Note: the PDK is modified. The flow below ran on ASAP7 with modified .lib files, in which the cells' delays, pin capacitances and power were randomly rescaled. The results are therefore not those of the original ASAP7. The other PDK files (.lef, .gds, wire RC) are unchanged.

==> src/rtl/sccb_if.sv <==
// SCCB master request/response and pad-enable bundle.
// Pad enables are pull-low: 1 drives the line low, 0 releases it.
interface sccb_if;
  logic        start;
  logic        rw;
  logic [15:0] reg_addr;
  logic [7:0]  wdata;
  logic        SIOD_in;
  logic        ready;
  logic [7:0]  rdata;
  logic        rdata_valid;
  logic        nack_err;
  logic        SIOC_oe;
  logic        SIOD_oe;

  modport master (
    input  start, rw, reg_addr, wdata, SIOD_in,
    output ready, rdata, rdata_valid, nack_err, SIOC_oe, SIOD_oe
  );

  modport slave (
    output start, rw, reg_addr, wdata, SIOD_in,
    input  ready, rdata, rdata_valid, nack_err, SIOC_oe, SIOD_oe
  );
endinterface

==> src/rtl/sccb_master.sv <==
// SCCB master: 3-phase write, 2-phase write + 2-phase read, 8/16-bit register address.
// Optional macro SCCB_ACK_CHECK_EN: sample slave ACK on master-sent bytes, abort on NACK.
//
// state    | meaning
// ---------+--------------------------------------------------------------
// S_IDLE   | ready, lines released
// S_START  | SIOD low while SIOC released (also entry point for restart)
// (LOAD)   | zero-cycle byte pick on exit from START and after each 9th bit
// S_BIT_LO | SIOC low, SIOD held
// S_BIT_SET| SIOC low, SIOD set to the data bit (released for read/9th bit)
// S_BIT_HI | SIOC released for 2Q, sample point at Q
// S_STOP1  | SIOC low, SIOD low
// S_STOP2  | SIOC released, SIOD low
// S_STOP3  | SIOD released (STOP edge)
// S_GAP    | idle spacing, then IDLE or read phase 2
module sccb_master #(
  parameter int         CLK_FREQ       = 25_000_000,
  parameter int         SCCB_FREQ      = 100_000,
  parameter logic [7:0] DEV_ADDR       = 8'h42,
  parameter int         REG_ADDR_BYTES = 1,
  parameter int         GAP_Q          = 8
) (
  input logic    clk,
  input logic    reset,
  sccb_if.master bus
);
  localparam int Q    = CLK_FREQ / (4 * SCCB_FREQ);
  localparam int TMAX = (GAP_Q * Q > 2 * Q) ? GAP_Q * Q : 2 * Q;
  localparam int TW   = $clog2(TMAX + 2);
  localparam logic [TW-1:0] T_Q   = TW'(Q - 1);
  localparam logic [TW-1:0] T_2Q  = TW'(2 * Q - 1);
  localparam logic [TW-1:0] T_GAP = TW'(GAP_Q * Q - 1);

  if (Q < 1) begin : g_q_chk
    $error("sccb_master: CLK_FREQ/(4*SCCB_FREQ) must be at least 1");
  end
  if (REG_ADDR_BYTES != 1 && REG_ADDR_BYTES != 2) begin : g_rab_chk
    $error("sccb_master: REG_ADDR_BYTES must be 1 or 2");
  end

  typedef enum logic [3:0] {
    S_IDLE, S_START, S_BIT_LO, S_BIT_SET, S_BIT_HI, S_STOP1, S_STOP2, S_STOP3, S_GAP
  } state_t;

  state_t        state, state_n;
  logic [TW-1:0] timer, timer_n;
  logic [2:0]    byte_idx, byte_idx_n;
  logic [3:0]    bit_cnt, bit_cnt_n;
  logic [7:0]    shreg, shreg_n;
  logic [6:0]    rx, rx_n;
  logic [7:0]    rdata_q, rdata_n;
  logic          rdata_valid_q, rdata_valid_n;
  logic          nack_q, nack_n;
  logic          abort, abort_n;
  logic          phase2, phase2_n;
  logic          rw_q, rw_n;
  logic [15:0]   addr_q, addr_n;
  logic [7:0]    wdata_q, wdata_n;
  logic          sioc_q, sioc_n;
  logic          siod_q, siod_n;

  logic       tdone, rd_byte, load, ack_fail;
  logic [2:0] nbytes;
  logic [7:0] next_byte;

`ifdef SCCB_ACK_CHECK_EN
  assign ack_fail     = bus.SIOD_in;
  assign bus.nack_err = nack_q;
`else
  assign ack_fail     = 1'b0;
  assign bus.nack_err = 1'b0;
`endif

  assign tdone   = (timer == '0);
  assign rd_byte = phase2 && (byte_idx == 3'd2);
  assign nbytes  = phase2 ? 3'd2 : (rw_q ? 3'(1 + REG_ADDR_BYTES) : 3'(2 + REG_ADDR_BYTES));

  always_comb begin
    next_byte = wdata_q;
    if (phase2)
      next_byte = (byte_idx == 3'd0) ? (DEV_ADDR | 8'h01) : 8'h00;
    else if (byte_idx == 3'd0)
      next_byte = DEV_ADDR;
    else if (REG_ADDR_BYTES == 2 && byte_idx == 3'd1)
      next_byte = addr_q[15:8];
    else if (byte_idx == 3'(REG_ADDR_BYTES))
      next_byte = addr_q[7:0];
  end

  always_comb begin
    state_n       = state;
    timer_n       = tdone ? timer : timer - 1'b1;
    byte_idx_n    = byte_idx;
    bit_cnt_n     = bit_cnt;
    shreg_n       = shreg;
    rx_n          = rx;
    rdata_n       = rdata_q;
    rdata_valid_n = 1'b0;
    nack_n        = nack_q;
    abort_n       = abort;
    phase2_n      = phase2;
    rw_n          = rw_q;
    addr_n        = addr_q;
    wdata_n       = wdata_q;
    sioc_n        = sioc_q;
    siod_n        = siod_q;
    load          = 1'b0;

    case (state)
      S_IDLE: if (bus.start) begin
        rw_n       = bus.rw;
        addr_n     = bus.reg_addr;
        wdata_n    = bus.wdata;
        nack_n     = 1'b0;
        abort_n    = 1'b0;
        phase2_n   = 1'b0;
        byte_idx_n = '0;
        siod_n     = 1'b1;
        timer_n    = T_Q;
        state_n    = S_START;
      end
      S_START: load = tdone;
      S_BIT_LO: if (tdone) begin
        siod_n  = (bit_cnt == 4'd8 || rd_byte) ? 1'b0 : ~shreg[7];
        timer_n = T_Q;
        state_n = S_BIT_SET;
      end
      S_BIT_SET: if (tdone) begin
        sioc_n  = 1'b0;
        timer_n = T_2Q;
        state_n = S_BIT_HI;
      end
      S_BIT_HI: begin
        if (timer == T_Q) begin
          if (rd_byte && bit_cnt != 4'd8) begin
            rx_n = {rx[5:0], bus.SIOD_in};
            if (bit_cnt == 4'd7) begin
              rdata_n       = {rx, bus.SIOD_in};
              rdata_valid_n = 1'b1;
            end
          end else if (!rd_byte && bit_cnt == 4'd8 && ack_fail) begin
            nack_n  = 1'b1;
            abort_n = 1'b1;
          end
        end
        if (tdone) begin
          if (bit_cnt == 4'd8) begin
            load = 1'b1;
          end else begin
            sioc_n    = 1'b1;
            shreg_n   = {shreg[6:0], 1'b0};
            bit_cnt_n = bit_cnt + 1'b1;
            timer_n   = T_Q;
            state_n   = S_BIT_LO;
          end
        end
      end
      S_STOP1: if (tdone) begin
        sioc_n  = 1'b0;
        timer_n = T_Q;
        state_n = S_STOP2;
      end
      S_STOP2: if (tdone) begin
        siod_n  = 1'b0;
        timer_n = T_Q;
        state_n = S_STOP3;
      end
      S_STOP3: if (tdone) begin
        timer_n = T_GAP;
        state_n = S_GAP;
      end
      S_GAP: if (tdone) begin
        // A read continues with its second phase unless phase 1 was NACKed
        if (rw_q && !phase2 && !abort) begin
          phase2_n   = 1'b1;
          byte_idx_n = '0;
          siod_n     = 1'b1;
          timer_n    = T_Q;
          state_n    = S_START;
        end else begin
          state_n = S_IDLE;
        end
      end
      default: state_n = S_IDLE;
    endcase

    if (load) begin
      sioc_n  = 1'b1;
      timer_n = T_Q;
      if (abort_n || byte_idx == nbytes) begin
        siod_n  = 1'b1;
        state_n = S_STOP1;
      end else begin
        shreg_n    = next_byte;
        bit_cnt_n  = '0;
        byte_idx_n = byte_idx + 1'b1;
        state_n    = S_BIT_LO;
      end
    end
  end

  always_ff @(posedge clk) begin
    if (reset) begin
      state         <= S_IDLE;
      timer         <= '0;
      byte_idx      <= '0;
      bit_cnt       <= '0;
      shreg         <= '0;
      rx            <= '0;
      rdata_q       <= '0;
      rdata_valid_q <= 1'b0;
      nack_q        <= 1'b0;
      abort         <= 1'b0;
      phase2        <= 1'b0;
      rw_q          <= 1'b0;
      addr_q        <= '0;
      wdata_q       <= '0;
      sioc_q        <= 1'b0;
      siod_q        <= 1'b0;
    end else begin
      state         <= state_n;
      timer         <= timer_n;
      byte_idx      <= byte_idx_n;
      bit_cnt       <= bit_cnt_n;
      shreg         <= shreg_n;
      rx            <= rx_n;
      rdata_q       <= rdata_n;
      rdata_valid_q <= rdata_valid_n;
      nack_q        <= nack_n;
      abort         <= abort_n;
      phase2        <= phase2_n;
      rw_q          <= rw_n;
      addr_q        <= addr_n;
      wdata_q       <= wdata_n;
      sioc_q        <= sioc_n;
      siod_q        <= siod_n;
    end
  end

  assign bus.ready       = (state == S_IDLE);
  assign bus.rdata       = rdata_q;
  assign bus.rdata_valid = rdata_valid_q;
  assign bus.SIOC_oe     = sioc_q;
  assign bus.SIOD_oe     = siod_q;
endmodule

==> src/flat_wrapper.sv <==
// flat-port wrapper written by rule: the top's interface ports become plain ports
module sccb_master_flat 
#(
  parameter int         CLK_FREQ       = 25_000_000,
  parameter int         SCCB_FREQ      = 100_000,
  parameter logic [7:0] DEV_ADDR       = 8'h42,
  parameter int         REG_ADDR_BYTES = 1,
  parameter int         GAP_Q          = 8
)
  (clk, reset, bus_start, bus_rw, bus_reg_addr, bus_wdata, bus_SIOD_in, bus_ready, bus_rdata, bus_rdata_valid, bus_nack_err, bus_SIOC_oe, bus_SIOD_oe);
  sccb_if bus_i ();
  input logic clk;
  input logic reset;
  input wire logic [$bits(bus_i.start)-1:0] bus_start;
  input wire logic [$bits(bus_i.rw)-1:0] bus_rw;
  input wire logic [$bits(bus_i.reg_addr)-1:0] bus_reg_addr;
  input wire logic [$bits(bus_i.wdata)-1:0] bus_wdata;
  input wire logic [$bits(bus_i.SIOD_in)-1:0] bus_SIOD_in;
  output wire logic [$bits(bus_i.ready)-1:0] bus_ready;
  output wire logic [$bits(bus_i.rdata)-1:0] bus_rdata;
  output wire logic [$bits(bus_i.rdata_valid)-1:0] bus_rdata_valid;
  output wire logic [$bits(bus_i.nack_err)-1:0] bus_nack_err;
  output wire logic [$bits(bus_i.SIOC_oe)-1:0] bus_SIOC_oe;
  output wire logic [$bits(bus_i.SIOD_oe)-1:0] bus_SIOD_oe;
  assign bus_i.start = bus_start;
  assign bus_i.rw = bus_rw;
  assign bus_i.reg_addr = bus_reg_addr;
  assign bus_i.wdata = bus_wdata;
  assign bus_i.SIOD_in = bus_SIOD_in;
  assign bus_ready = bus_i.ready;
  assign bus_rdata = bus_i.rdata;
  assign bus_rdata_valid = bus_i.rdata_valid;
  assign bus_nack_err = bus_i.nack_err;
  assign bus_SIOC_oe = bus_i.SIOC_oe;
  assign bus_SIOD_oe = bus_i.SIOD_oe;
  sccb_master #(.CLK_FREQ(CLK_FREQ), .SCCB_FREQ(SCCB_FREQ), .DEV_ADDR(DEV_ADDR), .REG_ADDR_BYTES(REG_ADDR_BYTES), .GAP_Q(GAP_Q)) u_core (.clk(clk), .reset(reset), .bus(bus_i));
endmodule
==> config.mk <==
export PLATFORM = asap7
export DESIGN_NAME = sccb_master_flat
export DESIGN_NICKNAME = d
export VERILOG_FILES = /design/src/rtl/sccb_if.sv /design/src/rtl/sccb_master.sv /design/src/flat_wrapper.sv
export SDC_FILE = /design/constraint.sdc
export NUM_CORES = 1
export LEC_CHECK = 0
export ABC_CLOCK_PERIOD_IN_PS = 1190
export BUFFER_PORTS_ARGS = -buffer_cell BUFx2_ASAP7_75t_R
export CORE_ASPECT_RATIO = 1.2
export CORE_UTILIZATION = 64
export CORNER = TC
export CTS_CLUSTER_SIZE = 16
export DETAILED_ROUTE_END_ITERATION = 12
export GPL_TIMING_DRIVEN = 0
export PLACE_DENSITY = 0.95
export SETUP_SLACK_MARGIN = 40.0
export SYNTH_ARGS = -nofsm -noshare
export SYNTH_HDL_FRONTEND = slang
export SYNTH_SLANG_ARGS = --single-unit
export TC_NLDM_LIB_FILES = /design/modified/asap7sc7p5t_AO_RVT_TT_nldm_211120.lib /design/modified/asap7sc7p5t_INVBUF_RVT_TT_nldm_220122.lib /design/modified/asap7sc7p5t_OA_RVT_TT_nldm_211120.lib /design/modified/asap7sc7p5t_SIMPLE_RVT_TT_nldm_211120.lib /design/modified/asap7sc7p5t_SEQ_RVT_TT_nldm_220123.lib
==> constraint.sdc <==
# times in ps, capacitances in fF
create_clock -name clk -period 1190 [get_ports clk]
set_input_delay 238 -clock clk [delete_from_list [all_inputs] [get_ports clk]]
set_output_delay 238 -clock clk [all_outputs]
set_load 2 [all_outputs]
==> asap7_excerpts/config.mk <==
# Some lines of asap7/config.mk
# The design's config.mk overrides what is set with ?=.
export DONT_USE_CELLS          = *x1p*_ASAP7* *xp*_ASAP7*
export DONT_USE_CELLS          += SDF* ICG*
export IO_PLACER_H             ?= M4
export IO_PLACER_V             ?= M5
export MIN_ROUTING_LAYER       ?= M2
export MIN_CLK_ROUTING_LAYER   ?= M4
export MAX_ROUTING_LAYER       ?= M7
==> asap7_excerpts/tech.lef <==
# Some lines of asap7/lef/asap7_tech_1x_201209.lef
LAYER M2
  TYPE ROUTING ;
  DIRECTION HORIZONTAL ;
  WIDTH 0.018 ;
  PITCH 0.045 0.036 ;
END M2
LAYER M3
  TYPE ROUTING ;
  DIRECTION VERTICAL ;
  PITCH 0.036 ;
  WIDTH 0.018 ;
END M3
LAYER M4
  TYPE ROUTING ;
  DIRECTION HORIZONTAL ;
  PITCH 0.048 ;
  WIDTH 0.024 ;
END M4
LAYER M5
  TYPE ROUTING ;
  DIRECTION VERTICAL ;
  PITCH 0.048 ;
  WIDTH 0.024 ;
END M5
LAYER M6
  TYPE ROUTING ;
  DIRECTION HORIZONTAL ;
  PITCH 0.064 ;
  WIDTH 0.032 ;
END M6
LAYER M7
  TYPE ROUTING ;
  DIRECTION VERTICAL ;
  PITCH 0.064 ;
  WIDTH 0.032 ;
  TYPE ROUTING ;
  DIRECTION VERTICAL ;
END M7
# Some lines of asap7/lef/asap7sc7p5t_28_R_1x_220121a.lef
SITE asap7sc7p5t
  CLASS CORE ;
  SIZE 0.054 BY 0.270 ;
END asap7sc7p5t
==> asap7_excerpts/setRC.tcl <==
# Some lines of asap7/setRC.tcl
# kohm/um and fF/um, for estimates until the routed wires are extracted.
set_layer_rc -layer M2 -resistance 4.62311E-02 -capacitance 1.84542E-01
set_layer_rc -layer M3 -resistance 3.63251E-02 -capacitance 1.53955E-01
set_layer_rc -layer M4 -resistance 2.03083E-02 -capacitance 1.89434E-01
set_layer_rc -layer M5 -resistance 1.93005E-02 -capacitance 1.71593E-01
set_layer_rc -layer M6 -resistance 1.18619E-02 -capacitance 1.76146E-01
set_layer_rc -layer M7 -resistance 1.25311E-02 -capacitance 1.47030E-01
set_wire_rc -signal -resistance 3.23151E-02 -capacitance 1.73323E-01
set_wire_rc -clock -resistance 5.13971E-02 -capacitance 1.44549E-01
==> asap7_excerpts/modified/cells.lib <==
/* modified .lib: these are not the original PDK's values */
/* An excerpt, not the whole library; the values are the modified ones that the flow read. Cells:
   for some kinds of gate, the type with the most total area after synthesis (run 1). Some cells of
   the worst setup path after synthesis (run 1) are included. Some of that path's arcs have their
   delay table, with only the index points near the path's slews and loads. Where several tables fit
   an arc's edges, the slowest sets its delay; tables that set no delay on this path are left out.
   The other tables are samples, cut to their first index points. Units and nominal conditions, the
   same in each file, are given once. Other cells, attributes and tables are omitted. */
/* /design/modified/asap7sc7p5t_AO_RVT_TT_nldm_211120.lib (modified) */
library (asap7sc7p5t_AO_RVT_TT_nldm_211120) {
  delay_model : table_lookup;
  capacitive_load_unit (1,ff);
  leakage_power_unit : "1pW";
  time_unit : "1ps";
  voltage_unit : "1V";
  nom_voltage : 0.7;
  lu_table_template (delay_template_7x7_x1) {
    variable_1 : input_net_transition;
    variable_2 : total_output_net_capacitance;
  }
  cell (AO21x1_ASAP7_75t_R) {
    area : 0.08748;
    leakage_power () {
      value : 154.093;
    }
    pin (Y) {
      direction : output;
      function : "(A1 * A2) + (B)";
    }
    pin (A1) {
      direction : input;
      capacitance : 0.66723;
    }
    pin (A2) {
      direction : input;
      capacitance : 0.684024;
    }
    pin (B) {
      direction : input;
      capacitance : 0.684884;
    }
  }
  cell (AO33x2_ASAP7_75t_R) {
    area : 0.1458;
    pin (Y) {
      direction : output;
      function : "(A1 * A2 * A3) + (B1 * B2 * B3)";
      timing () {
        related_pin : "A3";
        timing_sense : positive_unate;
        timing_type : combinational;
        when : "(A1 * A2 * B1 * B2 * !B3)";
        cell_rise (delay_template_7x7_x1) {
          index_1 ("10, 20, 40");
          index_2 ("1.44, 2.88, 5.76");
          values ( \
            "45.6716, 52.2962, 63.035", \
            "48.3077, 54.9363, 65.6913", \
            "53.0519, 59.6942, 70.4381" \
          );
        }
      }
    }
    pin (A1) {
      direction : input;
      capacitance : 0.591224;
    }
    pin (A2) {
      direction : input;
      capacitance : 0.514759;
    }
    pin (A3) {
      direction : input;
      capacitance : 0.554598;
    }
    pin (B1) {
      direction : input;
      capacitance : 0.630535;
    }
    pin (B2) {
      direction : input;
      capacitance : 0.561466;
    }
    pin (B3) {
      direction : input;
      capacitance : 0.586841;
    }
  }
}
/* /design/modified/asap7sc7p5t_INVBUF_RVT_TT_nldm_220122.lib (modified) */
library (asap7sc7p5t_INVBUF_RVT_TT_nldm_211120) {
  lu_table_template (delay_template_7x7_x1) {
    variable_1 : input_net_transition;
    variable_2 : total_output_net_capacitance;
  }
  cell (BUFx2_ASAP7_75t_R) {
    area : 0.0729;
    leakage_power () {
      value : 226.467;
    }
    pin (Y) {
      direction : output;
      function : "A";
    }
    pin (A) {
      direction : input;
      capacitance : 0.646478;
    }
  }
  cell (BUFx4_ASAP7_75t_R) {
    area : 0.10206;
    pin (Y) {
      direction : output;
      function : "A";
      timing () {
        related_pin : "A";
        timing_sense : positive_unate;
        timing_type : combinational;
        cell_fall (delay_template_7x7_x1) {
          index_1 ("5, 10, 20");
          index_2 ("5.76, 11.52, 23.04");
          values ( \
            "24.801, 29.7299, 38.2308", \
            "26.161, 31.0907, 39.6218", \
            "29.1415, 34.0735, 42.611" \
          );
        }
      }
    }
    pin (A) {
      direction : input;
      capacitance : 0.651889;
    }
  }
  cell (INVx1_ASAP7_75t_R) {
    area : 0.04374;
    leakage_power () {
      value : 80.8309;
    }
    pin (Y) {
      direction : output;
      function : "!A";
      timing () {
        related_pin : "A";
        timing_sense : negative_unate;
        timing_type : combinational;
        cell_rise (delay_template_7x7_x1) {
          index_1 ("5, 10");
          index_2 ("0.72, 1.44");
          values ( \
            "6.42365, 9.15236", \
            "8.0904, 10.8028" \
          );
        }
      }
    }
    pin (A) {
      direction : input;
      capacitance : 0.681921;
    }
  }
}
/* /design/modified/asap7sc7p5t_OA_RVT_TT_nldm_211120.lib (modified) */
library (asap7sc7p5t_OA_RVT_TT_nldm_211120) {
  lu_table_template (delay_template_7x7_x1) {
    variable_1 : input_net_transition;
    variable_2 : total_output_net_capacitance;
  }
  power_lut_template (power_template_7x7_x1) {
    variable_1 : input_transition_time;
    variable_2 : total_output_net_capacitance;
  }
  cell (OA211x2_ASAP7_75t_R) {
    area : 0.11664;
    leakage_power () {
      value : 350.166;
    }
    pin (Y) {
      direction : output;
      function : "(A1 * B * C) + (A2 * B * C)";
      internal_power () {
        related_pin : "C";
        when : "(!A1 * A2 * B)";
        rise_power (power_template_7x7_x1) {
          index_1 ("5, 10");
          index_2 ("1.44, 2.88");
          values ( \
            "0.264554, 0.273244", \
            "0.261783, 0.270669" \
          );
        }
      }
    }
    pin (A1) {
      direction : input;
      capacitance : 0.522258;
    }
    pin (A2) {
      direction : input;
      capacitance : 0.553092;
    }
    pin (B) {
      direction : input;
      capacitance : 0.421379;
    }
    pin (C) {
      direction : input;
      capacitance : 0.432766;
    }
  }
  cell (OA31x2_ASAP7_75t_R) {
    area : 0.2187;
    pin (Y) {
      direction : output;
      function : "(A1 * B1) + (A2 * B1) + (A3 * B1)";
      timing () {
        related_pin : "A3";
        timing_sense : positive_unate;
        timing_type : combinational;
        cell_rise (delay_template_7x7_x1) {
          index_1 ("80, 160");
          index_2 ("1.44, 2.88, 5.76");
          values ( \
            "59.4696, 65.0403, 74.2925", \
            "75.8098, 81.7779, 91.3517" \
          );
        }
      }
    }
    pin (A1) {
      direction : input;
      capacitance : 0.943479;
    }
    pin (A2) {
      direction : input;
      capacitance : 0.948359;
    }
    pin (A3) {
      direction : input;
      capacitance : 1.13809;
    }
    pin (B1) {
      direction : input;
      capacitance : 0.536926;
    }
  }
  cell (OAI22x1_ASAP7_75t_R) {
    area : 0.1458;
    pin (Y) {
      direction : output;
      function : "(!A1 * !A2) + (!B1 * !B2)";
      timing () {
        related_pin : "A2";
        timing_sense : negative_unate;
        timing_type : combinational;
        when : "(!A1 * B1 * !B2)";
        cell_rise (delay_template_7x7_x1) {
          index_1 ("10, 20");
          index_2 ("2.88, 5.76");
          values ( \
            "28.1406, 44.0392", \
            "32.402, 48.228" \
          );
        }
      }
    }
    pin (A1) {
      direction : input;
      capacitance : 1.14519;
    }
    pin (A2) {
      direction : input;
      capacitance : 1.29277;
    }
    pin (B1) {
      direction : input;
      capacitance : 1.04726;
    }
    pin (B2) {
      direction : input;
      capacitance : 1.20032;
    }
  }
}
/* /design/modified/asap7sc7p5t_SIMPLE_RVT_TT_nldm_211120.lib (modified) */
library (asap7sc7p5t_SIMPLE_RVT_TT_nldm_211120) {
  lu_table_template (delay_template_7x7_x1) {
    variable_1 : input_net_transition;
    variable_2 : total_output_net_capacitance;
  }
  power_lut_template (power_template_7x7_x1) {
    variable_1 : input_transition_time;
    variable_2 : total_output_net_capacitance;
  }
  cell (AND2x4_ASAP7_75t_R) {
    area : 0.1458;
    pin (Y) {
      direction : output;
      function : "(A * B)";
      timing () {
        related_pin : "A";
        timing_sense : positive_unate;
        timing_type : combinational;
        cell_fall (delay_template_7x7_x1) {
          index_1 ("10, 20");
          index_2 ("2.88, 5.76, 11.52");
          values ( \
            "28.1916, 32.3296, 39.4079", \
            "33.1642, 37.3256, 44.367" \
          );
        }
      }
    }
    pin (A) {
      direction : input;
      capacitance : 0.961451;
    }
    pin (B) {
      direction : input;
      capacitance : 0.927232;
    }
  }
  cell (AND3x1_ASAP7_75t_R) {
    area : 0.08748;
    leakage_power () {
      value : 144.087;
    }
    pin (Y) {
      direction : output;
      function : "(A * B * C)";
    }
    pin (A) {
      direction : input;
      capacitance : 0.55437;
    }
    pin (B) {
      direction : input;
      capacitance : 0.519834;
    }
    pin (C) {
      direction : input;
      capacitance : 0.519153;
    }
  }
  cell (NAND2x1_ASAP7_75t_R) {
    area : 0.08748;
    leakage_power () {
      value : 209.842;
    }
    pin (Y) {
      direction : output;
      function : "(!A) + (!B)";
      timing () {
        related_pin : "A";
        timing_sense : negative_unate;
        timing_type : combinational;
        cell_rise (delay_template_7x7_x1) {
          index_1 ("5, 10, 20");
          index_2 ("0.72, 1.44");
          values ( \
            "9.23562, 11.8738", \
            "10.7623, 13.4871", \
            "14.0181, 16.6915" \
          );
        }
      }
      internal_power () {
        related_pin : "B";
        rise_power (power_template_7x7_x1) {
          index_1 ("5, 10, 20");
          index_2 ("0.72, 1.44, 2.88");
          values ( \
            "0.300537, 0.312492, 0.322175", \
            "0.288714, 0.298081, 0.308915", \
            "0.277018, 0.284144, 0.29494" \
          );
        }
      }
    }
    pin (A) {
      direction : input;
      capacitance : 1.24763;
    }
    pin (B) {
      direction : input;
      capacitance : 1.24782;
    }
  }
  cell (NOR2x1_ASAP7_75t_R) {
    area : 0.08748;
    leakage_power () {
      value : 161.664;
    }
    pin (Y) {
      direction : output;
      function : "(!A * !B)";
      timing () {
        related_pin : "A";
        timing_sense : negative_unate;
        timing_type : combinational;
        cell_rise (delay_template_7x7_x1) {
          index_1 ("5, 10, 20");
          index_2 ("0.72, 1.44");
          values ( \
            "8.83134, 11.501", \
            "10.2621, 12.9529", \
            "12.5337, 15.5278" \
          );
        }
      }
    }
    pin (A) {
      direction : input;
      capacitance : 0.991346;
    }
    pin (B) {
      direction : input;
      capacitance : 1.00701;
    }
  }
  cell (OR3x1_ASAP7_75t_R) {
    area : 0.08748;
    leakage_power () {
      value : 134.35;
    }
    pin (Y) {
      direction : output;
      function : "(A) + (B) + (C)";
      timing () {
        related_pin : "A";
        timing_sense : positive_unate;
        timing_type : combinational;
        cell_rise (delay_template_7x7_x1) {
          index_1 ("5, 10, 20");
          index_2 ("0.72, 1.44");
          values ( \
            "15.0343, 18.4924", \
            "16.9279, 20.3794", \
            "20.1766, 23.6365" \
          );
        }
      }
    }
    pin (A) {
      direction : input;
      capacitance : 0.567849;
    }
    pin (B) {
      direction : input;
      capacitance : 0.53094;
    }
    pin (C) {
      direction : input;
      capacitance : 0.531214;
    }
  }
  cell (TIELOx1_ASAP7_75t_R) {
    area : 0.04374;
    leakage_power () {
      value : 4.12242;
    }
    pin (L) {
      direction : output;
      function : "0";
    }
  }
  cell (XNOR2x2_ASAP7_75t_R) {
    area : 0.16038;
    leakage_power () {
      value : 335.883;
    }
    pin (Y) {
      direction : output;
      function : "(A * B) + (!A * !B)";
      timing () {
        related_pin : "A";
        timing_sense : positive_unate;
        timing_type : combinational;
        when : "B";
        cell_rise (delay_template_7x7_x1) {
          index_1 ("5, 10, 20");
          index_2 ("1.44, 2.88");
          values ( \
            "29.2708, 34.2107", \
            "30.8141, 35.7533", \
            "33.8191, 38.7419" \
          );
        }
      }
    }
    pin (A) {
      direction : input;
      capacitance : 1.10883;
    }
    pin (B) {
      direction : input;
      capacitance : 1.072;
    }
  }
}
/* /design/modified/asap7sc7p5t_SEQ_RVT_TT_nldm_220123.lib (modified) */
library (asap7sc7p5t_SEQ_RVT_TT_nldm_220123) {
  lu_table_template (delay_template_7x7) {
    variable_1 : input_net_transition;
    variable_2 : total_output_net_capacitance;
  }
  power_lut_template (passive_power_template_7x1) {
    variable_1 : input_transition_time;
  }
  cell (DFFHQNx1_ASAP7_75t_R) {
    area : 0.2916;
    leakage_power () {
      value : 461.771;
    }
    pin (QN) {
      direction : output;
      function : "IQN";
      timing () {
        related_pin : "CLK";
        timing_sense : non_unate;
        timing_type : rising_edge;
        cell_rise (delay_template_7x7) {
          index_1 ("5, 10, 20");
          index_2 ("0.72, 1.44");
          values ( \
            "70.3284, 77.6377", \
            "72.9169, 80.2345", \
            "77.8044, 85.1241" \
          );
        }
      }
    }
    pin (CLK) {
      direction : input;
      capacitance : 0.531704;
      internal_power () {
        when : "(!D * !QN)";
        fall_power (passive_power_template_7x1) {
          index_1 ("5, 10, 20");
          values ( \
            "0.614006, 0.610333, 0.604021" \
          );
        }
      }
    }
    pin (D) {
      direction : input;
      capacitance : 0.625881;
    }
    ff (IQN,IQNN) {
      clocked_on : "CLK";
      next_state : "!D";
    }
  }
}
# results with the modified .lib
Use of the excerpt's cells after synthesis (run 1).
Cells by type: DFFHQNx1 (number 65, area of all instances 18.954 µm²); OA211x2 (number 39, area of all instances 4.549 µm²); NAND2x1 (number 39, area of all instances 3.412 µm²); AO21x1 (number 22, area of all instances 1.925 µm²); INVx1 (number 39, area of all instances 1.706 µm²); BUFx2 (number 21, area of all instances 1.531 µm²); OR3x1 (number 16, area of all instances 1.400 µm²); OA31x2 (number 6, area of all instances 1.312 µm²); AND3x1 (number 12, area of all instances 1.050 µm²); NOR2x1 (number 12, area of all instances 1.050 µm²); XNOR2x2 (number 5, area of all instances 0.802 µm²); OAI22x1 (number 4, area of all instances 0.583 µm²); AO33x2 (number 2, area of all instances 0.292 µm²); AND2x4 (number 1, area of all instances 0.146 µm²); BUFx4 (number 1, area of all instances 0.102 µm²); TIELOx1 (number 1, area of all instances 0.044 µm²); other types (28) (number 97, area of all instances 12.043 µm²); total (number 382, area of all instances 50.899 µm²).

Worst setup path after synthesis (run 1), arc by arc. OpenSTA, ideal clock, no wires.

Kind: in2reg. Input arrival: 238.0 ps.

Arc by arc: BUFx4 (pins A->Y, transitions fall->fall, slew at the input 0.0 ps, load 7.81 fF, cell delay 25.2 ps); AND2x4 (pins A->Y, transitions fall->fall, slew at the input 17.7 ps, load 3.81 fF, cell delay 33.3 ps); OAI22x1 (pins A2->Y, transitions fall->rise, slew at the input 15.2 ps, load 5.25 fF, cell delay 43.4 ps); OA31x2 (pins A3->Y, transitions rise->rise, slew at the input 81.6 ps, load 3.03 fF, cell delay 65.8 ps); AO33x2 (pins A3->Y, transitions rise->rise, slew at the input 29.2 ps, load 0.63 fF, cell delay 46.7 ps).

Arrival time: 452.5 ps. Required time: 1157.9 ps. Setup slack: 705.4 ps.

# results with the modified .lib
==> results.md, run 1 <==
- DRC viols: 0
- Register area share after synthesis: 0.372
- Power Dens Cells: 4670 mW/mm^2
- Most frequent cells in the layout: 65 x DFFHQNx1, 61 x BUFx2, 39 x INVx1, 39 x NAND2x1, 39 x OA211x2
- Crit path time final: 498 ps
- R2R setup slack: 763 ps
- I/O pins: 42
- Hold Path Depth: 1
- # rows: 35
- Clk Latency, worst-skew pair: 58 ps
- Synth Register Bits: 65
- Final setup fails: 0
- First-pass GRT wire length: 1.63 mm
- RSZ-0062 raised after global routing: no
- Post-DRT Antenna Nets: 0
- Maximum VDD drop: 1.29 mV
- Starting Density: 0.665
- Slew HR: 0.668
- CTS Root Cell: BUFx2
- Top_reg_cell synth: DFFHQNx1
- Number of vias per cell: 7.49
- Worst Tran Pin Value: 106 ps
- Total track usage: 0.107
- Reg2reg start: u_core.timer[0]$_SDFF_PP0_
- Post-Syn Area: 50.9 sq um
- Setup Skew: 6.12 ps
- Hold-critical path endpoint: u_core.abort$_SDFF_PP0_
- Async set-reset flop share out of synthesis: 0
- Status: completed
- Detailed Place HPWL: 721 microns
- Most common cell after layout, fill and taps aside: DFFHQNx1
- Final core utilization: 0.745
- Worst-path maximum fanout: 9
- GPL Wtd Cong: 0.563
- Beginning of the worst hold path: u_core.abort$_SDFF_PP0_
- CP Capture Type: output port
- P_leak: 91.5 nW
- P&R area growth vs syn: 12.0%
- Register clock-pin slew on the reported worst setup and hold paths: 36 ps
- Wirelength per Cell: 2.00 microns
- # hold bufs at CTS: 0
- Share of cells above drive strength 1: 0.387
- Fmax: 2010 MHz
- Buffers on Ports: 31
- Mapped Cells: 382
- WS Path Type: flop to output port
- Die Width: 10.1 microns
- Max-cap violations: 0
- Final TNS setup: 0 ps
- R2R cell count: 5
- Via count of the first global-routing pass: 3499
- CP Launch Type: flop
- Yosys cell types: 44
- Detailed Routing Iterations Pass 1: 4
- Avg Inst Size Synth: 0.133 sq um
- Largest net degree at the start of global routing: 15
- Net Count, Synth: 411
- Slew Viols, Final: 0
- Clock Sink Count: 65
- Initial drt markers: 69
- Hold crit path type: flop to flop
- Grt total ovfl: 0
- Post-CTS Setup Bufs: 0
- Final period util: 0.418
- Core Area: 76.5 sq um
- Final hold vios: 0
- CTS tree: built
- Req. time, crit path: 952 ps
- YS warnings: 1
- DRT Wirelength: 999 microns
- Fill cells: 350
- WP data arrival: 260 ps
- Antenna cells: 0
- CTS buffer count: 9
- DR vias: 3736
- Post-cts sizing count: 0
- Nets@finish: 453
- CTS HTree Levels: 3
- Die area: 119 sq um
- Worst flop-to-flop path endpoint: u_core.timer[7]$_SDFF_PP0_
- Height of the chip: 11.8 microns
- Clock Path Buffers: 2
[cells in the mapped netlist, types with 2 or more instances]
master | number | share of area
OA31x2 | 6 | 0.026
OA21x2 | 8 | 0.016
NAND2x1 | 39 | 0.067
XOR2x2 | 2 | 0.0063
OR5x1 | 6 | 0.014
AND2x2 | 10 | 0.017
OR3x1 | 16 | 0.027
BUFx6f | 3 | 0.0086
OAI21x1 | 6 | 0.014
OR2x2 | 5 | 0.0086
AOI21x1 | 12 | 0.027
AOI221x1 | 6 | 0.024
AO21x1 | 22 | 0.038
AND3x1 | 12 | 0.021
DFFHQNx1 | 65 | 0.37
INVx1 | 39 | 0.034
NOR2x1 | 12 | 0.021
AND4x1 | 9 | 0.018
OA211x2 | 39 | 0.089
AOI211x1 | 3 | 0.010
OA22x2 | 2 | 0.0057
OAI22x1 | 4 | 0.011
OR4x1 | 7 | 0.014
BUFx3 | 3 | 0.0052
AO33x2 | 2 | 0.0057
BUFx2 | 21 | 0.030
XNOR2x2 | 5 | 0.016
NAND2x2 | 2 | 0.0057
[worst max-delay path: stages (launching register included)]
cell and delay (ps):
DFFHQNx1 93, BUFx6f 24, NAND2x2 13, OR2x6 41, INVx8 12, BUFx2 18
[cell families (layout without fill, tap and decap cells)]
family | count (synthesis) | count (layout) | synth area share
and+or+nand+nor | 125 | 125 | 0.238
AOI/OAI and AO/OA | 115 | 115 | 0.284
buffers and inverters | 69 | 116 | 0.0834
DFF | 65 | 65 | 0.372
xor gates and xnor gates | 7 | 7 | 0.0221
other | 1 | 1 | 0.000859
[through the flow]
| stage | total power (W) | cells | area, sq um | setup WS [ps] | hold WS, ps |
|---|---|---|---|---|---|
| final | 0.000266 | 499 | 57.0 | 692 | 93.5 |
| after global routing | 0.000273 | 499 | 57.0 | 682 | 97.2 |
| after CTS | 0.000265 | 499 | 57.0 | 692 | 93.1 |
| after detailed placement | 0.000226 | 483 | 55.2 | 686 | 94.9 |
| after global placement | 0.000224 | 483 | 55.2 | 687 | 93.5 |
| after floorplan | 0.000213 | 382 | 50.9 | 705 | 87.2 |
[worst max-delay path by stage]
| stage | cells past startpoint | end | from |
|---|---|---|---|
| 2_1_floorplan | 5 | u_core.shreg[5]$_SDFF_PP0_ | bus_start |
| 3_3_place_gp | 5 | u_core.shreg[5]$_SDFF_PP0_ | bus_start |
| 3_5_place_dp | 5 | u_core.shreg[5]$_SDFF_PP0_ | bus_start |
| 4_1_cts | 5 | bus_ready | u_core.state[3]$_SDFFE_PP0P_ |
| 5_1_grt | 4 | bus_ready | u_core.state[2]$_SDFFE_PP0P_ |
| 6_report | 5 | bus_ready | u_core.state[3]$_SDFFE_PP0P_ |
[flip-flops by register name (all words and copies together), names as in the netlist]
signal	count
u_core.bus.SIOC_oe	1
u_core.bus.rdata_valid	1
u_core.byte_idx	3
u_core.timer	9
u_core.bus.SIOD_oe	1
u_core.state	4
u_core.addr_q	8
u_core.rx	7
u_core.phase2	1
u_core.shreg	8
u_core.bit_cnt	4
u_core.bus.rdata	8
u_core.rw_q	1
u_core.wdata_q	8
u_core.abort	1
[area by class of cell]
type	count	area (sq um)	area share
multi-input cells	247	27.7	0.485
flip-flops and latches	65	19.0	0.332
plain buffers	28	2.33	0.0409
repair buffers	31	2.26	0.0396
well taps	70	2.04	0.0358
inverters	41	1.91	0.0335
clock inverters	7	1.17	0.0205
clock buffers	9	0.656	0.0115
tie cells	1	0.0437	0.000767
[routing by layer]
| metal | vias up | wire [microns] | GRT usage |
|---|---|---|---|
| M6 | 0 | 0 | 0 |
| M5 | 0 | 29 | 0.0270 |
| M2 | 2005 | 331 | 0.222 |
| M1 | 1443 | - | - |
| M4 | 34 | 94 | 0.0310 |
| M7 | - | 0 | 0 |
| M3 | 254 | 545 | 0.233 |
[where the power goes]
part	switching [W]	leakage, nW	total, W	internal, W
clock	0.0000320	2.52	0.0000416	0.00000960
sequential	0.0000114	29.0	0.000102	0.0000908
combinational	0.0000615	60.0	0.000123	0.0000610
total	0.000105	91.5	0.000266	0.000161
Note: power is estimated with default switching activity, not from simulation.
==> run 2: changes to the inputs <==
- ABC_CLOCK_PERIOD_IN_PS: 1190 -> 475
- CORE_UTILIZATION: 64 -> 59
- PLACE_DENSITY: 0.95 -> 0.93
- clock period: 1190 -> 475 ps (I/O delays scaled with it)
# results with the modified .lib
==> results.md, run 2 (synthesis gave the netlist of run 1 again) <==
- CP Launch Type: flop
- Most frequent cells in the layout: 65 x BUFx2, 65 x DFFHQNx1, 39 x INVx1, 39 x NAND2x1, 39 x OA211x2
- GPL Wtd Cong: 0.553 (-1.8%)
- Number of vias per cell: 7.38 (-1.5%)
- # rows: 37 (+5.7%)
- Clock Path Buffers: 2 (unchanged)
- M4 wire length: 94 microns (unchanged)
- Hold-critical path endpoint: u_core.wdata_q[0]$_SDFFE_PP0P_
- Hold Path Depth: 2 (+1)
- Beginning of the worst hold path: bus_wdata[0]
- Antenna cells: 0 (unchanged)
- DRC viols: 0 (unchanged)
- CTS tree: built
- Initial drt markers: 117 (+70%)
- Crit path time final: 420 ps
- WS Path Type: flop to flop
- Clock Sink Count: 65 (unchanged)
- M2 WL: 320 microns (-3.3%)
- Reg2reg start: u_core.timer[0]$_SDFF_PP0_
- Fmax: 2380 MHz
- Detailed Place HPWL: 723 microns (+0.26%)
- Max reg flops: 9 (unchanged)
- Slew Viols, Final: 0 (unchanged)
- I/O pins: 42 (unchanged)
- Core Area: 84.2 sq um (+9.9%)
- Final period util: 0.885
- Hold crit path type: input pin to flop
- P_leak: 91.6 nW (+0.15%)
- Maximum VDD drop: 4.03 mV (+210%)
- Sequential Area: 19.0 sq um (unchanged)
- Req. time, crit path: 510 ps (-442 ps)
- # hold bufs at CTS: 0 (unchanged)
- Status: completed
- Post-CTS Setup Bufs: 0 (unchanged)
- CTS HTree Levels: 3 (unchanged)
- DR vias: 3710 (-0.70%)
- Nets@finish: 453 (unchanged)
- Setup Skew: 5.82 ps (-0.296 ps)
- Power Dens Cells: 11700 mW/mm^2 (+150%)
- Final setup fails: 0 (unchanged)
- CTS Root Cell: BUFx2
- RSZ-0062 raised after global routing: no
- CP Capture Type: flop
- Fill cells: 390 (+11%)
- Worst flop-to-flop path endpoint: u_core.timer[7]$_SDFF_PP0_
- Height of the chip: 12.2 microns (+3.5%)
- Detailed Routing Iterations Pass 1: 4 (unchanged)
- Max-cap violations: 0 (unchanged)
- Final core utilization: 0.674 (-0.0705)
- Slew HR: 0.668 (about the same)
- Die Width: 10.5 microns (+3.3%)
- First-pass GRT wire length: 1.61 mm (-1.1%)
- Via count of the first global-routing pass: 3520 (+0.60%)
- Worst-path maximum fanout: 6 (-3)
- R2R setup slack: 55 ps (-708 ps)
- Post-DRT Antenna Nets: 0 (unchanged)
- M3 Wirelength: 520 microns (-4.6%)
- CTS buffer count: 9 (unchanged)
- Share of cells above drive strength 1: 0.387 (unchanged)
- Die area: 128 sq um (+6.9%)
- Wirelength per Cell: 1.94 microns (-3.3%)
- Grt total ovfl: 0 (unchanged)
- Final hold vios: 0 (unchanged)
- Top reg by flops: u_core.timer
- Starting Density: 0.605 (-0.0601)
- P&R area growth vs syn: 11.5%
- Post-cts sizing count: 0 (unchanged)
- Largest net degree at the start of global routing: 11 (-4)
- Buffers on Ports: 31 (unchanged)
- DRT Wirelength: 974 microns (-2.5%)
- Final TNS setup: 0 ps (unchanged)
- Worst Tran Pin Value: 106 ps (-0.00516 ps)
- Area of the multi-input gates: 27.7 sq um (unchanged)
- WP data arrival: 456 ps (+196 ps)
- Total track usage: 0.0972 (-0.00933)
- R2R cell count: 5 (unchanged)
- Clk Latency, worst-skew pair: 56 ps (-2 ps)
- Register clock-pin slew on the reported worst setup and hold paths: 30 ps (-6 ps)
-- run 2: cell count changes in the layout (fill, tap and decap cells not counted), sizes merged --
cell / before / now
BUF: 68 / 74
INV: 46 / 42
CKINVDC: 2 / 0
-- run 2: how the worst max path moves through the flow --
stage	start	endpoint	slack [ps]	cells past startpoint
after detailed placement	u_core.timer[0]$_SDFF_PP0_	u_core.timer[7]$_SDFF_PP0_	63	5
after global routing	u_core.timer[0]$_SDFF_PP0_	u_core.timer[7]$_SDFF_PP0_	45	5
after global placement	u_core.timer[0]$_SDFF_PP0_	u_core.timer[7]$_SDFF_PP0_	65	5
after floorplan	u_core.timer[0]$_SDFF_PP0_	u_core.bus.SIOD_oe$_SDFF_PP0_	85	5
after CTS	u_core.timer[0]$_SDFF_PP0_	u_core.timer[7]$_SDFF_PP0_	58	5
final	u_core.timer[0]$_SDFF_PP0_	u_core.timer[7]$_SDFF_PP0_	55	5
-- run 2: per-stage QoR --
step	instances	hold WS [ps]	cell area (sq um)	power (W)	setup WS [ps]
floorplan	382	87.2	50.9	0.000534	85.2
global placement	487	92.2	55.3	0.000562	64.6
detailed placement	487	93.2	55.3	0.000566	62.9
CTS	503	67.3	56.8	0.000660	57.9
global route	503	63.4	56.8	0.000679	45.3
finish	503	67.7	56.8	0.000662	54.6
-- run 2: final cells by class --
class                   instances  share of cell area
multi-input cells             247               0.487
flip-flops and latches         65               0.334
plain buffers                  28              0.0411
repair buffers                 31              0.0398
well taps                      74              0.0380
inverters                      41              0.0337
clock buffers                  15              0.0239
clock inverters                 1             0.00154
tie cells                       1            0.000771
-- run 2: metal layers --
| metal | GRT usage | share of wire | up-vias |
|---|---|---|---|
| M7 | 0 | 0 | - |
| M6 | 0 | 0 | 0 |
| M5 | 0.0435 | 0.039 | 0 |
| M4 | 0.0221 | 0.097 | 40 |
| M3 | 0.213 | 0.53 | 256 |
| M2 | 0.194 | 0.33 | 1971 |
| M1 | - | - | 1443 |
-- run 2: worst max-delay path, stage by stage, from the launching register on --
cell	delay, ps
DFFHQNx1	117
AND5x2	73
AND3x4	52
AOI21x1	46
AND2x2	59
AND4x1	49
-- run 2: report_power, final --
part / switching (W) / total [W] / internal, W
Combinational: 0.000153 / 0.000306 / 0.000153
Sequential: 0.0000280 / 0.000256 / 0.000228
Clock: 0.0000626 / 0.000101 / 0.0000383
Total: 0.000243 / 0.000662 / 0.000419
